`src/rtl/alu_issue_sequencer.sv`:
```
// alu_issue_sequencer
//
// Issue stage that sits directly in front of a 32-bit combinational ALU.
// Requests {command, operandA, operandB} are buffered in a small FIFO and
// issued one at a time onto registered ALU inputs. After a fixed number of
// settle edges the ALU result and flags are captured into an output register
// and offered downstream over a valid/ready handshake. The ALU does not drive
// a zero flag, so it is derived here from the captured result.
//
// Parameters
//   FIFO_DEPTH     request FIFO entries (power of two, >= 2)
//   SETTLE_CYCLES  edges the ALU inputs are held before capture (>= 1)
//
// Ports
//   clk, reset                      single clock, synchronous active-high reset
//   in_valid / in_ready             request handshake
//   in_command/operandA/operandB    request payload
//   alu_command/operandA/operandB   registered ALU inputs
//   alu_result/carryout/overflow    combinational ALU outputs
//   out_valid / out_ready           result handshake
//   out_result/carryout/overflow    captured ALU outputs
//   out_zero                        captured result == 0
//   out_command                     command that produced the result
//   busy                            request in flight or FIFO non-empty

module alu_issue_sequencer #(
    parameter int unsigned FIFO_DEPTH    = 4,
    parameter int unsigned SETTLE_CYCLES = 2
) (
    input  logic        clk,
    input  logic        reset,

    input  logic        in_valid,
    output logic        in_ready,
    input  logic [2:0]  in_command,
    input  logic [31:0] in_operandA,
    input  logic [31:0] in_operandB,

    output logic [2:0]  alu_command,
    output logic [31:0] alu_operandA,
    output logic [31:0] alu_operandB,
    input  logic [31:0] alu_result,
    input  logic        alu_carryout,
    input  logic        alu_overflow,

    output logic        out_valid,
    input  logic        out_ready,
    output logic [31:0] out_result,
    output logic        out_carryout,
    output logic        out_overflow,
    output logic        out_zero,
    output logic [2:0]  out_command,

    output logic        busy
);

    localparam int unsigned PtrW = (FIFO_DEPTH > 1) ? $clog2(FIFO_DEPTH) : 1;
    localparam int unsigned OccW = $clog2(FIFO_DEPTH + 1);
    localparam int unsigned SetW = (SETTLE_CYCLES > 1) ? $clog2(SETTLE_CYCLES) : 1;

    localparam logic [SetW-1:0] SettleLoad = SetW'(SETTLE_CYCLES - 1);
    localparam logic [OccW-1:0] OccFull    = OccW'(FIFO_DEPTH);

    typedef enum logic [1:0] {
        StIdle,
        StSettle,
        StHold
    } state_e;

    // ------------------------------------------------------------------
    // Request FIFO
    // ------------------------------------------------------------------
    logic [2:0]  fifo_cmd_q [FIFO_DEPTH];
    logic [31:0] fifo_a_q   [FIFO_DEPTH];
    logic [31:0] fifo_b_q   [FIFO_DEPTH];

    logic [PtrW-1:0] wr_ptr_q, wr_ptr_d;
    logic [PtrW-1:0] rd_ptr_q, rd_ptr_d;
    logic [OccW-1:0] occ_q, occ_d;

    logic push;
    logic pop;
    logic fifo_empty;

    // Readiness looks only at the registered occupancy, so a pop on the same
    // edge never makes room for a push.
    assign in_ready   = !reset && (occ_q != OccFull);
    assign push       = in_valid && in_ready;
    assign fifo_empty = (occ_q == '0);

    // Storage is not reset; validity is tracked entirely by occupancy.
    always_ff @(posedge clk) begin
        if (push) begin
            fifo_cmd_q[wr_ptr_q] <= in_command;
            fifo_a_q[wr_ptr_q]   <= in_operandA;
            fifo_b_q[wr_ptr_q]   <= in_operandB;
        end
    end

    // Depth is a power of two, so pointers wrap by natural overflow.
    always_comb begin
        wr_ptr_d = wr_ptr_q;
        rd_ptr_d = rd_ptr_q;
        occ_d    = occ_q;
        if (push) begin
            wr_ptr_d = wr_ptr_q + PtrW'(1);
        end
        if (pop) begin
            rd_ptr_d = rd_ptr_q + PtrW'(1);
        end
        unique case ({push, pop})
            2'b10:   occ_d = occ_q + OccW'(1);
            2'b01:   occ_d = occ_q - OccW'(1);
            default: occ_d = occ_q;
        endcase
    end

    // ------------------------------------------------------------------
    // Issue FSM and datapath registers
    // ------------------------------------------------------------------
    state_e          state_q, state_d;
    logic [SetW-1:0] settle_q, settle_d;

    logic [2:0]  alu_cmd_q, alu_cmd_d;
    logic [31:0] alu_a_q, alu_a_d;
    logic [31:0] alu_b_q, alu_b_d;

    logic        out_valid_q, out_valid_d;
    logic [31:0] out_result_q, out_result_d;
    logic        out_carry_q, out_carry_d;
    logic        out_ovf_q, out_ovf_d;
    logic        out_zero_q, out_zero_d;
    logic [2:0]  out_cmd_q, out_cmd_d;

    logic capture;

    always_comb begin
        state_d     = state_q;
        settle_d    = settle_q;
        out_valid_d = out_valid_q;
        pop         = 1'b0;
        capture     = 1'b0;

        unique case (state_q)
            StIdle: begin
                // Head is only visible once it is in the FIFO, so a push into
                // an empty FIFO is issued on the following edge.
                if (!fifo_empty) begin
                    pop      = 1'b1;
                    settle_d = SettleLoad;
                    state_d  = StSettle;
                end
            end
            StSettle: begin
                if (settle_q != '0) begin
                    settle_d = settle_q - SetW'(1);
                end else begin
                    capture     = 1'b1;
                    out_valid_d = 1'b1;
                    state_d     = StHold;
                end
            end
            StHold: begin
                if (out_ready) begin
                    out_valid_d = 1'b0;
                    if (!fifo_empty) begin
                        pop      = 1'b1;
                        settle_d = SettleLoad;
                        state_d  = StSettle;
                    end else begin
                        state_d = StIdle;
                    end
                end
            end
            default: begin
                state_d = StIdle;
            end
        endcase
    end

    // ALU inputs change only on a pop, so they stay glitch-free while the
    // ALU settles and while the result waits downstream.
    always_comb begin
        alu_cmd_d = alu_cmd_q;
        alu_a_d   = alu_a_q;
        alu_b_d   = alu_b_q;
        if (pop) begin
            alu_cmd_d = fifo_cmd_q[rd_ptr_q];
            alu_a_d   = fifo_a_q[rd_ptr_q];
            alu_b_d   = fifo_b_q[rd_ptr_q];
        end
    end

    // Output registers move only on the capture edge; flags pass through
    // untouched for every command.
    always_comb begin
        out_result_d = out_result_q;
        out_carry_d  = out_carry_q;
        out_ovf_d    = out_ovf_q;
        out_zero_d   = out_zero_q;
        out_cmd_d    = out_cmd_q;
        if (capture) begin
            out_result_d = alu_result;
            out_carry_d  = alu_carryout;
            out_ovf_d    = alu_overflow;
            out_zero_d   = (alu_result == 32'h0);
            out_cmd_d    = alu_cmd_q;
        end
    end

    always_ff @(posedge clk) begin
        if (reset) begin
            wr_ptr_q     <= '0;
            rd_ptr_q     <= '0;
            occ_q        <= '0;
            state_q      <= StIdle;
            settle_q     <= '0;
            alu_cmd_q    <= '0;
            alu_a_q      <= '0;
            alu_b_q      <= '0;
            out_valid_q  <= 1'b0;
            out_result_q <= '0;
            out_carry_q  <= 1'b0;
            out_ovf_q    <= 1'b0;
            out_zero_q   <= 1'b0;
            out_cmd_q    <= '0;
        end else begin
            wr_ptr_q     <= wr_ptr_d;
            rd_ptr_q     <= rd_ptr_d;
            occ_q        <= occ_d;
            state_q      <= state_d;
            settle_q     <= settle_d;
            alu_cmd_q    <= alu_cmd_d;
            alu_a_q      <= alu_a_d;
            alu_b_q      <= alu_b_d;
            out_valid_q  <= out_valid_d;
            out_result_q <= out_result_d;
            out_carry_q  <= out_carry_d;
            out_ovf_q    <= out_ovf_d;
            out_zero_q   <= out_zero_d;
            out_cmd_q    <= out_cmd_d;
        end
    end

    assign alu_command  = alu_cmd_q;
    assign alu_operandA = alu_a_q;
    assign alu_operandB = alu_b_q;

    assign out_valid    = out_valid_q;
    assign out_result   = out_result_q;
    assign out_carryout = out_carry_q;
    assign out_overflow = out_ovf_q;
    assign out_zero     = out_zero_q;
    assign out_command  = out_cmd_q;

    assign busy = (state_q != StIdle) || !fifo_empty;

endmodule
```
`config.mk`:
```
export PLATFORM = ihp-sg13g2
export DESIGN_NAME = alu_issue_sequencer
export DESIGN_NICKNAME = d
export VERILOG_FILES = /design/src/rtl/alu_issue_sequencer.sv
export SDC_FILE = /design/constraint.sdc
export NUM_CORES = 1
export LEC_CHECK = 0
export BUFFER_PORTS_ARGS = -buffer_cell sg13g2_buf_2
export CAP_MARGIN = 10
export CORE_AREA = 30 30 293 427
export DETAILED_ROUTE_END_ITERATION = 12
export DIE_AREA = 0 0 323 457
export PLACE_DENSITY_LB_ADDON = 0.05
export RECOVER_POWER = 100
export SYNTH_ARGS = -nofsm -noshare
export SYNTH_HDL_FRONTEND = slang
export SYNTH_SLANG_ARGS = --single-unit
```
`constraint.sdc`:
```
create_clock -name clk -period 1.4 [get_ports clk]
set_clock_uncertainty 0.15 [all_clocks]
set_input_delay 0.14 -clock clk [delete_from_list [all_inputs] [get_ports clk]]
set_output_delay 0.14 -clock clk [all_outputs]
set_load 0.1 [all_outputs]
```
Yosys cells after proc, flatten, opt, wreduce, memory -nomap -nowiden
Memories as Yosys holds them, arrays and structs flattened. A register that Yosys moved wholly into a read port is not among the register bits. Cells that the tools add are included.

$add $sub $neg: 5. Eq/ne operators: 8. Mux-type cells: 20. Reductions and logical operators: 15.

Operators with widths (count): zero test 32 bit (1); 2-to-1 mux 1 bit (12); 2-to-1 mux 2 bit (3); != test 2 bit (second input constant) (3); case mux 2 bit (3 select lines) (1); case mux 3 bit (2 select lines) (1); AND reduction 3 bit (2); nonzero test 2 bit (3); adder 2 x 1 -> 2 bit (second input constant) (2); equality test 2 x 1 -> 1 bit (second input constant) (2); equality test 2 bit (second input constant) (2); case mux 1 bit (2 select lines) (2); adder 3 x 1 -> 3 bit (second input constant) (1); zero test 3 bit (1); != test 3 bit (second input constant) (1); case mux 1 bit (3 select lines) (1); nonzero test 3 bit (1); subtractor 3 x 1 -> 3 bit (second input constant) (1); logical AND 1 bit (2); zero test 1 bit (2); zero test 2 bit (1); AND reduction 2 bit (1); logical OR 1 bit (1); subtractor 1 bit (second input constant) (1).

Memory bits (writable): 268. Input port bits: 105. Register bits: 49. Memories: 3. Word-level logic and storage cells: 62.

Memories: fifo_a_q (depth 4, bits a word 32, rd ports 1, clocked after Yosys merged registers in 1, wr ports 1, RTL line 74) `logic [31:0] fifo_a_q [FIFO_DEPTH];`; fifo_b_q (depth 4, bits a word 32, rd ports 1, clocked after Yosys merged registers in 1, wr ports 1, RTL line 75) `logic [31:0] fifo_b_q [FIFO_DEPTH];`; fifo_cmd_q (depth 4, bits a word 3, rd ports 1, clocked after Yosys merged registers in 1, wr ports 1, RTL line 73) `logic [2:0] fifo_cmd_q [FIFO_DEPTH];`.

Depth between registers and ports, before layout
Gate-level depths: netlist (run 1).

Depth after elaboration: 6. Depth in mapped cells: 9. Depth with buffers taken out: 5.

Least setup slack after synthesis (run 1)
OpenSTA, ideal clock, no wires.

Path kind: register to register. From: register occ_q[0]. To: memory fifo_a_q[2][10]. Slack: -214 ps. Cell stages (with the launch flop): 10. Data arrival time: 1346 ps. Setup time: 118 ps. Path buffers: 4. Cell sequence: dfrbpq_1 -> buf_8 -> nor2_2 -> a21oi_2 -> and2_1 -> nand3b_1 -> buf_4 -> buf_16 -> buf_16 -> mux2_1.

Word-level cells in the longest chain between the ends: 5.

RTL lines: from (decl) (RTL line 79) `logic [OccW-1:0] occ_q, occ_d;`; from (signal assigned) (RTL line 215) `occ_q <= '0;`; from (signal assigned) (RTL line 230) `occ_q <= occ_d;`; != test 3 bit (RTL line 87) `assign in_ready = !reset && (occ_q != OccFull);`; logical AND 1 bit (RTL line 87); named net in_ready (RTL line 34) `output logic in_ready,`; logical AND 1 bit (RTL line 88) `assign push = in_valid && in_ready;`; 2-to-1 mux 1 bit (RTL line 93) `if (push) begin`; 2-to-1 mux 1 bit (not written as such) (RTL line 95) `fifo_a_q[wr_ptr_q] <= in_operandA;`; to (decl) (RTL line 74).

The timed path passes the listed nets, and every way through them passes these cells.

Worst setup path in the final report (run 1)
From: input in_valid. To: memory fifo_a_q[3][4].

Word-level cells in the longest chain between the ends: 3.

RTL lines: from (decl) (RTL line 33) `input logic in_valid,`; logical AND 1 bit (RTL line 88); 2-to-1 mux 1 bit (RTL line 93); 2-to-1 mux 1 bit (not written as such) (RTL line 95).

No other way between the ends.

==> impl_results.md, run 1 <==
- Slew Limit Fails: 0
- Syn Area/Cell: 25.86 µm²
- FMAX: just over 700 MHz
- Routed length on Metal2: approximately 36 mm
- Power Internal: 24.74 mW
- Vias in the first global route: between 10000 and 15000
- Crit path time final: between 1 and 1.5 ns
- Number of synthesized register bits: 384
- Area Growth Syn to Fin: 31.69%
- I/O pin cnt: between 200 and 250
- Data arrival time of the worst path: 1.40 ns
- Gr usage total: 0.05720
- Switching pwr: roughly 5.3 mW
- Post-Synthesis Cells: around 1200
- First-pass GRT wire length: 94.72 mm
- RSZ-0062 raised after global routing: true
- Worst-path cell chain: dlygate4sd3_1 > buf_2 > and2_2 > buf_2 > nand3_1 > buf_4 > buf_8 > buf_8 > mux2_1
- Num CTS Buffers: 57
- Combinational share of power: 0.105
- Clock slew at reported path FFs: about 0.03 ns
- Clk sinks: between 300 and 400
- Max-cap viol count: 0
- Largest net degree at the start of global routing: 9
- Clock power share: 0.308
- Die H: approximately 460 µm
- H-tree levels: 3
- Final setup fails: 0
- Root Buffer: buf_16
- Gpl congestion: a little under 0.5
- Worst setup startpoint: in_valid
- Sw Ratio: 0.1763
- Core ar.: between 100000 and 150000 µm²
- Crit. End Element: flop
- Metal4 routed WL: around 360 µm
- CTS tree: built
- Vias post-DR: 10729
- Final HPWL DP: roughly 50 mm
- Status: completed
- Number of core rows: between 100 and 150
- Min-delay src: reset
- Die area: ~150000 µm²
- Worst path required time: approximately 1.4 ns
- Ys Warns: 1
- Total wire length: between 60 and 70 mm
- Horiz. Die Dim: around 320 µm
- Final Hold Fails: 0
- Final nets: 2123
- DRT Pass-1 Iters: 6
- DRC Markers: 0
- Sequential area share after synthesis: 0.6103
- DRT iter0 DRCs: approximately 360
- Final core utilization: 0.3932
- Bufs and invs on worst path: 6
- Final critical-path share of the clock period: 0.9858
- Slowest-stage cell, CP: dlygate4sd3_1
- Peak supply drop: 0.01430 V
- Fraction of layout cells with a size suffix above 1: 0.1885
- Vias per cell: roughly 5.3
- GR Overflow Total: 0
- Max-fanout violation count: 0
- Static leakage: between 4000 and 5000 nW
- Yosys cell types: 32
- Tapcells: 0
- Cell Area, Synth: between 30000 and 40000 µm²
- Clk Latency, worst-skew pair: 0.29 ns
- Wire per inst: around 32 µm
- Antenna violations before repair: 0
- Crit-path max cell delay: 0.38 ns
- Initial cell density of the core: 0.2986
- HP Class: primary input to flop
- Max FO, Critical Path: 7
- Flop pwr share: 0.588
- Finished Layout Cells: about 2000
- Placed cells: 1846
- Nature of the critical path startpoint: primary input
- Max Root-Sink Buffers: 3
- Crit path max-delay family: buffers and inverters
- Total chip power: around 30 mW
- Fillcell total: ~6200
- Worst Setup Path Type: primary input to flop
- Port bufs: approximately 210
- Tightest Pin Transition: 0.2496 ns
- ANT cells: 0
- Metal3 Wirelength: ~29 mm
- Pwr/cell area: 740.1 nW/µm²
- Reg-to-Reg Start: occ_q[1]$_SDFFE_PP0P_
- Slew margin rel.: 0.9005
- Antenna Nets Post-Route: 0
## registers in the layout (all words and copies together) (netlist names)
| name | count |
|---|---|
| alu_command | 3 |
| alu_operandA | 32 |
| alu_operandB | 32 |
| fifo_a_q | 128 |
| fifo_b_q | 128 |
| fifo_cmd_q | 12 |
| occ_q | 3 |
| out_carryout | 1 |
| out_command | 3 |
| out_overflow | 1 |
| out_result | 32 |
| out_valid | 1 |
| out_zero | 1 |
| rd_ptr_q | 2 |
| settle_q | 1 |
| state_q | 2 |
| wr_ptr_q | 2 |
## logic make-up (layout without fill, tap and decap cells)
group	after synthesis	in the layout	synth area share
multiplexers	335	335	0.2406
AO/OA/AOI/OAI	117	117	0.03479
flip-flops	384	384	0.6103
other	1	384	0.0002355
AND/OR/NAND/NOR	260	260	0.06487
buffers and inverters	91	532	0.04727
XOR/XNOR	4	4	0.001884
## cells in the mapped netlist
cell type | n | area share
dfrbpq_1 | 384 | 0.61
mux2_1 | 268 | 0.16
nand2_1 | 214 | 0.050
a21oi_1 | 111 | 0.033
mux4_1 | 67 | 0.083
buf_1 | 27 | 0.0064
buf_4 | 23 | 0.011
buf_2 | 18 | 0.0053
buf_16 | 11 | 0.016
buf_8 | 11 | 0.0084
nor2_1 | 10 | 0.0024
nor4_1 | 10 | 0.0035
o21ai_1 | 4 | 0.0012
or2_1 | 4 | 0.0012
nand2b_1 | 3 | 0.00088
nand3_1 | 3 | 0.00088
nor3_1 | 3 | 0.00088
xnor2_1 | 3 | 0.0014
and2_1 | 2 | 0.00059
nand3b_1 | 2 | 0.00082
nand4_1 | 2 | 0.00071
nor2b_1 | 2 | 0.00059
a21oi_2 | 1 | 0.00047
a221oi_1 | 1 | 0.00047
and4_1 | 1 | 0.00047
inv_1 | 1 | 0.00018
nand2_2 | 1 | 0.00035
nor2_2 | 1 | 0.00035
or3_1 | 1 | 0.00041
or4_1 | 1 | 0.00047
tiehi | 1 | 0.00024
xor2_1 | 1 | 0.00047
## layer usage
layer,global-route usage,up-vias,part of all wire
Metal2,0.1419,4767,0.55
Metal1,-,5898,-
Metal4,0,0,0.0056
Metal5,0,-,0
Metal3,0.09141,64,0.44
## path summary, 6_finish.rpt
kind / to / slack (ns) / cells past startpoint
worst max-delay path: fifo_a_q[3][4]$_DFFE_PP_ / 0.02 / 9
worst min-delay path: wr_ptr_q[1]$_SDFFE_PP0P_ / 0.11 / 5
worst max register to register: fifo_a_q[0][12]$_DFFE_PP_ / 0.07 / 8
worst min register to register: out_result[19]$_SDFFE_PP0P_ / 0.14 / 2
## final cells by class
| cell class | instances | area [µm²] | area share |
|---|---|---|---|
| flip-flops and latches | 384 | 18820 | 0.4636 |
| multi-input cells | 716 | 10570 | 0.2604 |
| repair buffers | 474 | 5824 | 0.1435 |
| tie cells | 384 | 2787 | 0.06866 |
| clock buffers | 57 | 2586 | 0.06370 |
| inverters | 1 | 5.443 | 0.0001341 |
## cell usage in the layout (no fill, tap or decap), drive strengths merged, types with 10 or more instances in the layout
cell type    count
nor4            10
nor2            11
tiehi          384
buf            426
dlygate4sd3    105
mux2           268
a21oi          112
nand2          215
dfrbpq         384
mux4            67
## power by group through the flow
stage | clock network (mW) | logic, mW | registers, mW
final | 9.25 | 3.14 | 17.6
after floorplan | 0 | 1.86 | 18.0
after CTS | 9.45 | 3.19 | 17.7
after detailed placement | 0 | 2.97 | 17.8
after global placement | 0 | 2.96 | 17.8
after global routing | 9.83 | 3.41 | 17.8
## stage by stage
step	setup slack [ns]	TNS (ns)	hold slack [ns]	cell area (µm²)
2_1_floorplan	-0.1956	-41.68	0.09576	33740
3_3_place_gp	-0.07921	-5.195	0.1365	36070
3_5_place_dp	-0.05570	-3.397	0.1388	36070
4_1_cts	0.005250	0	0.07180	40470
5_1_grt	-0.002729	-0.005835	0.08625	40590
6_report	0.01992	0	0.1064	40590
## tightest hold or removal path, stage by stage
cell     delay, ns
buf_2         0.09
a21oi_2       0.05
nand3_1       0.06
nand2_1       0.06
a21oi_1       0.07
## timing repair
action | CTS | global route
endpoints found under the hold margin | 308 | 0
setup buffers | 6 | 2
gates resized for setup | 9 | 19
pin swaps | 1 | 3
hold buffers | 105 | 0
setup endpoints to repair | 109 | 229
Note: power is estimated with default switching activity, not from simulation.
==> run 2: changes to the inputs <==
Clock period 1.4 ns to 1.15 ns, I/O delays scaled along.
==> impl_results.md, run 2 (same netlist as run 1, synthesis figures left out) <==
- Port bufs: approximately 210
- Crit. End Element: flop
- FMAX: 752.1 MHz
- Slew margin rel.: 0.8973
- Commonest non-fill, non-tap cell in the layout: tiehi
- Tightest Pin Transition: between 0.2 and 0.3 ns
- Final core utilization: 0.4265
- Design area: 44020 µm²
- Worst path required time: ~1.2 ns
- Final WS setup: -0.1796 ns
- Max-fanout violation count: 0
- Pwr/cell area: roughly 840 nW/µm²
- Grt Metal2 use: 0.1410
- Data arrival time of the worst path: 1.34 ns
- RSZ-0062 raised after global routing: true
- Horiz. Die Dim: about 320 µm
- Area Growth Syn to Fin: 42.84%
- Final Hold Fails: 0
- Clk sinks: roughly 380
- Crit-path max cell delay: 0.23 ns
- Top flop regs: fifo_a_q (128), fifo_b_q (128)
- Final critical-path share of the clock period: 1.156
- Wire per inst: roughly 32 µm
- H-tree levels: 3
- Hold_ws: ~0.027 ns
- Fraction of layout cells with a size suffix above 1: 0.2525
- Peak supply drop: 0.02363 V
- FF-to-FF path depth: 7
- Max FO, Critical Path: 8
- Core ar.: between 100000 and 150000 µm²
- Worst-path cell chain: nor2_2 > a21oi_2 > nand3_1 > or2_2 > buf_8 > buf_16 > mux2_1
- Vias per cell: 5.287
- Antenna Nets Post-Route: 0
- Initial cell density of the core: 0.2986
- Slowest-stage cell, CP: or2_2
- ANT cells: 0
- Static leakage: ~4100 nW
- Final setup TNS: -43.18 ns
- Routed length on Metal2: 35.66 mm
- Antenna violations before repair: 0
- Placed cells: approximately 1900
- Die H: roughly 460 µm
- DRT Pass-1 Iters: 4
- Violated checks: setup timing
- DRC Markers: 0
- Largest net degree at the start of global routing: 9
- Worst hold path stage count: 3
- Grt Metal4 use: 0
- Most frequent cells in the layout: tiehi (384), dfrbpq_1 (380), mux2_1 (268)
- Num CTS Buffers: 57
- Number of core rows: ~100
- I/O pin cnt: 213
- Most used routing layer in global routing: Metal2
- Status: complete, but fails checks
- Placed inst area: ~37000 µm²
- GR Overflow Total: 0
- Gr usage total: 0.05797
- Root Buffer: buf_16
- Nature of the critical path startpoint: flop
- Tapcells: 0
- Total wire length: about 66 mm
- Final nets: ~2200
- GR Util Metal3: 0.09491
- Gpl congestion: between 0.5 and 0.6
- Crit path time final: 1.330 ns
- Final setup fails: ~360
- Vias in the first global route: roughly 12000
- HP Class: primary input to flop
- Clock slew at reported path FFs: 0.03 ns
- Max Root-Sink Buffers: 3
- First-pass GRT wire length: roughly 96 mm
- Max-cap viol count: 0
- Metal4 routed WL: roughly 570 µm
- Vias post-DR: around 11000
- Clk Latency, worst-skew pair: approximately 0.29 ns
- Slew Limit Fails: 0
- Metal3 Wirelength: 29.51 mm
- Final HPWL DP: approximately 50 mm
- Die area: ~150000 µm²
- DRT iter0 DRCs: 300
- CTS tree: built
- Finished Layout Cells: about 2100
- Worst Setup Path Type: flop to flop
run 2: final timing paths:
check / from / to / slack, ns
hold reg to reg: alu_operandA[1]$_SDFFE_PP0P_ / alu_operandA[1]$_SDFFE_PP0P_ / 0.14
hold / removal: reset / wr_ptr_q[1]$_SDFFE_PP0P_ / 0.03
setup reg to reg: occ_q[0]$_SDFFE_PP0P_ / fifo_a_q[1][6]$_DFFE_PP_ / -0.18
setup / recovery: occ_q[0]$_SDFFE_PP0P_ / fifo_a_q[1][6]$_DFFE_PP_ / -0.18
run 2: cell type report:
| type | instances | area (µm²) |
|---|---|---|
| fill | 6003 | 59190 |
| clock buffer | 57 | 2586 |
| inverter | 1 | 5.443 |
| timing repair buffer | 529 | 8863 |
| sequential | 384 | 18820 |
| tie | 384 | 2787 |
| multi-input combinational | 716 | 10960 |
run 2: per-stage QoR:
stage | setup WS (ns) | power [mW]
5_1_grt | -0.2791 | 38.25
3_5_place_dp | -0.4504 | 25.40
6_report | -0.1796 | 37.02
3_3_place_gp | -0.4452 | 25.38
2_1_floorplan | -0.4456 | 24.24
4_1_cts | -0.2057 | 37.32
run 2: repair_timing:
item | in CTS | in global routing
gates resized for setup | 190 | 70
setup buffers | 31 | 10
setup endpoints to repair | 362 | 383
cloned | 0 | 0
hold buffers | 103 | 2
pin swaps | 35 | 19
hold endpoints to repair | 306 | 2
run 2: metal layers:
layer   up-vias  share of wire
Metal5        -              0
Metal4        0         0.0087
Metal3       59           0.45
Metal2     4871           0.54
Metal1     6019              -
run 2: where the power goes:
part | internal [mW] | switching, mW | total (mW)
Clock | 7.21 | 4.04 | 11.3
Combinational | 2.46 | 1.83 | 4.29
Sequential | 20.8 | 0.680 | 21.5
Total | 30.5 | 6.55 | 37.0
run 2: critical path: cells and delay by family, from the launching register on:
kind / cells / cell delay [ns]
compound gates: 1 / 0.12
simple gates: 3 / 0.41
mux: 1 / 0.14
buf+inv: 2 / 0.21
flops: 1 / 0.19
==> run 3: changes to the inputs <==
Settings changed: CORE_AREA 30 30 293 427 to 30 30 352 355, DIE_AREA 0 0 323 457 to 0 0 382 385.
==> impl_results.md, run 3 (same netlist as run 1, synthesis figures left out) <==
- Routed length on Metal2: ~35 mm
- Violated checks: hold timing, setup timing
- Total wire length: between 60 and 70 mm
- Top flop regs: fifo_a_q (128), fifo_b_q (128)
- Metal3 Wirelength: 30.14 mm
- Max Root-Sink Buffers: 3
- Max-fanout violation count: 0
- Antenna Nets Post-Route: 0
- Clk Latency, worst-skew pair: ~0.28 ns
- Finished Layout Cells: 2103
- Area Growth Syn to Fin: 46.18%
- Num CTS Buffers: 57
- First-pass GRT wire length: 96.93 mm
- Clk sinks: 384
- Vias in the first global route: ~13000
- Final Hold Fails: 1
- Total chip power: roughly 37 mW
- Largest net degree at the start of global routing: 9
- Worst path required time: around 1.2 ns
- Slowest-stage cell, CP: or2_2
- Vias post-DR: 10966
- DRT iter0 DRCs: ~300
- Gr usage total: 0.05748
- Fillcell total: ~5900
- I/O pin cnt: 213
- Nature of the critical path startpoint: flop
- Pwr/cell area: a little over 800 nW/µm²
- DRT Pass-1 Iters: 4
- Commonest non-fill, non-tap cell in the layout: tiehi
- Crit path top cell by count: buf_16
- Die area: ~150000 µm²
- Slew margin rel.: 0.8896
- Crit path time final: roughly 1.3 ns
- Hold_ws: -0.002549 ns
- Crit-path max cell delay: approximately 0.24 ns
- Wire per inst: 30.88 µm
- Static leakage: 4037 nW
- Gpl congestion: between 0.5 and 0.6
- Core ar.: between 100000 and 150000 µm²
- DRC Markers: 0
- GR Overflow Total: 0
- Hold Buf Count CTS: between 100 and 150
- RSZ-0062 raised after global routing: true
- Metal4 routed WL: approximately 210 µm
- H-tree levels: 3
- Max FO, Critical Path: 8
- FMAX: between 700 and 800 MHz
- CTS tree: built
- Placed cells: 1899
- Tightest Pin Transition: ~0.28 ns
- Antenna violations before repair: 0
- Tapcells: 0
- Clock slew at reported path FFs: about 0.020 ns
- Die H: about 390 µm
- Most frequent cells in the layout: tiehi (384), dfrbpq_1 (380), mux2_1 (268)
- Final WS setup: -0.1912 ns
- Worst-path cell chain: nor2_2 > a21oi_2 > nand3_1 > or2_2 > buf_16 > buf_16 > mux2_1
- Port bufs: between 200 and 250
- Fraction of layout cells with a size suffix above 1: 0.2953
- Max-cap viol count: 0
- Final HPWL DP: approximately 50 mm
- Final critical-path share of the clock period: 1.166
- Data arrival time of the worst path: roughly 1.4 ns
- Number of core rows: 85
- Initial cell density of the core: 0.2983
- ANT cells: 0
- Root Buffer: buf_16
- Horiz. Die Dim: around 380 µm
- Crit. End Element: flop
- HP Class: primary input to flop
- Status: complete, but fails checks
- Vias per cell: between 5 and 6
- Slew Limit Fails: 0
- Final nets: 2210
- Worst Setup Path Type: flop to flop
- Final setup fails: 357
- Peak supply drop: between 0.009 and 0.01 V
[run 3: metrics by stage]
step | setup WS (ns) | hold WS, ns | TNS (ns) | utilization | instance area [µm²]
5_1_grt | -0.2880 | -0.03531 | -72.89 | 0.4360 | 45060
4_1_cts | -0.2063 | -0.001249 | -46.49 | 0.4286 | 44290
2_1_floorplan | -0.4456 | 0.07076 | -109.83 | - | 33940
6_report | -0.1912 | -0.002549 | -50.03 | 0.4360 | 45060
3_3_place_gp | -0.2215 | 0.1317 | -48.97 | 0.3633 | 37540
3_5_place_dp | -0.2612 | 0.1355 | -57.62 | 0.3633 | 37540
[run 3: path summary, 6_finish.rpt]
| kind | start | end | slack (ns) | depth (start not counted) |
|---|---|---|---|---|
| worst max register to register | occ_q[0]$_SDFFE_PP0P_ | fifo_a_q[1][5]$_DFFE_PP_ | -0.19 | 7 |
| worst min-delay path | alu_result[9] | out_zero$_SDFFE_PP0P_ | -0.003 | 6 |
| worst min register to register | alu_operandA[23]$_SDFFE_PP0P_ | alu_operandA[23]$_SDFFE_PP0P_ | 0.14 | 2 |
| worst max-delay path | occ_q[0]$_SDFFE_PP0P_ | fifo_a_q[1][5]$_DFFE_PP_ | -0.19 | 7 |
[run 3: metal layers]
layer | part of all wire | vias up | track usage
Metal1 | - | 6085 | -
Metal2 | 0.53 | 4849 | 0.1324
Metal3 | 0.46 | 32 | 0.1001
Metal4 | 0.0032 | 0 | 0.0004284
Metal5 | 0 | - | 0
[run 3: final cells by class]
type | count | area, µm² | share of cell area
clock buffers | 57 | 2586 | 0.05739
inverters | 1 | 5.443 | 0.0001208
multi-input cells | 716 | 11340 | 0.2517
flip-flops and latches | 384 | 18820 | 0.4177
tie cells | 384 | 2787 | 0.06186
repair buffers | 561 | 9517 | 0.2112
[run 3: worst max-delay path, delay by kind of cell (launching register included)]
kind / cells / cell delay [ns]
buffers and inverters: 2 / 0.22
flip-flops: 1 / 0.20
AO/OA/AOI/OAI: 1 / 0.10
AND/OR/NAND/NOR: 3 / 0.42
multiplexers: 1 / 0.13
[run 3: report_power, final]
part | total, mW | internal, mW | switching [mW]
Combinational | 4.51 | 2.58 | 1.93
Clock | 11.2 | 7.21 | 4.00
Sequential | 21.5 | 20.8 | 0.675
Total | 37.2 | 30.6 | 6.60
[run 3: repair_timing]
action,in CTS,in global routing
setup buffers,35,12
gates cloned,0,0
pin swaps,59,38
endpoints found under the setup margin,359,377
hold endpoints to repair,308,1
resized for setup,246,87
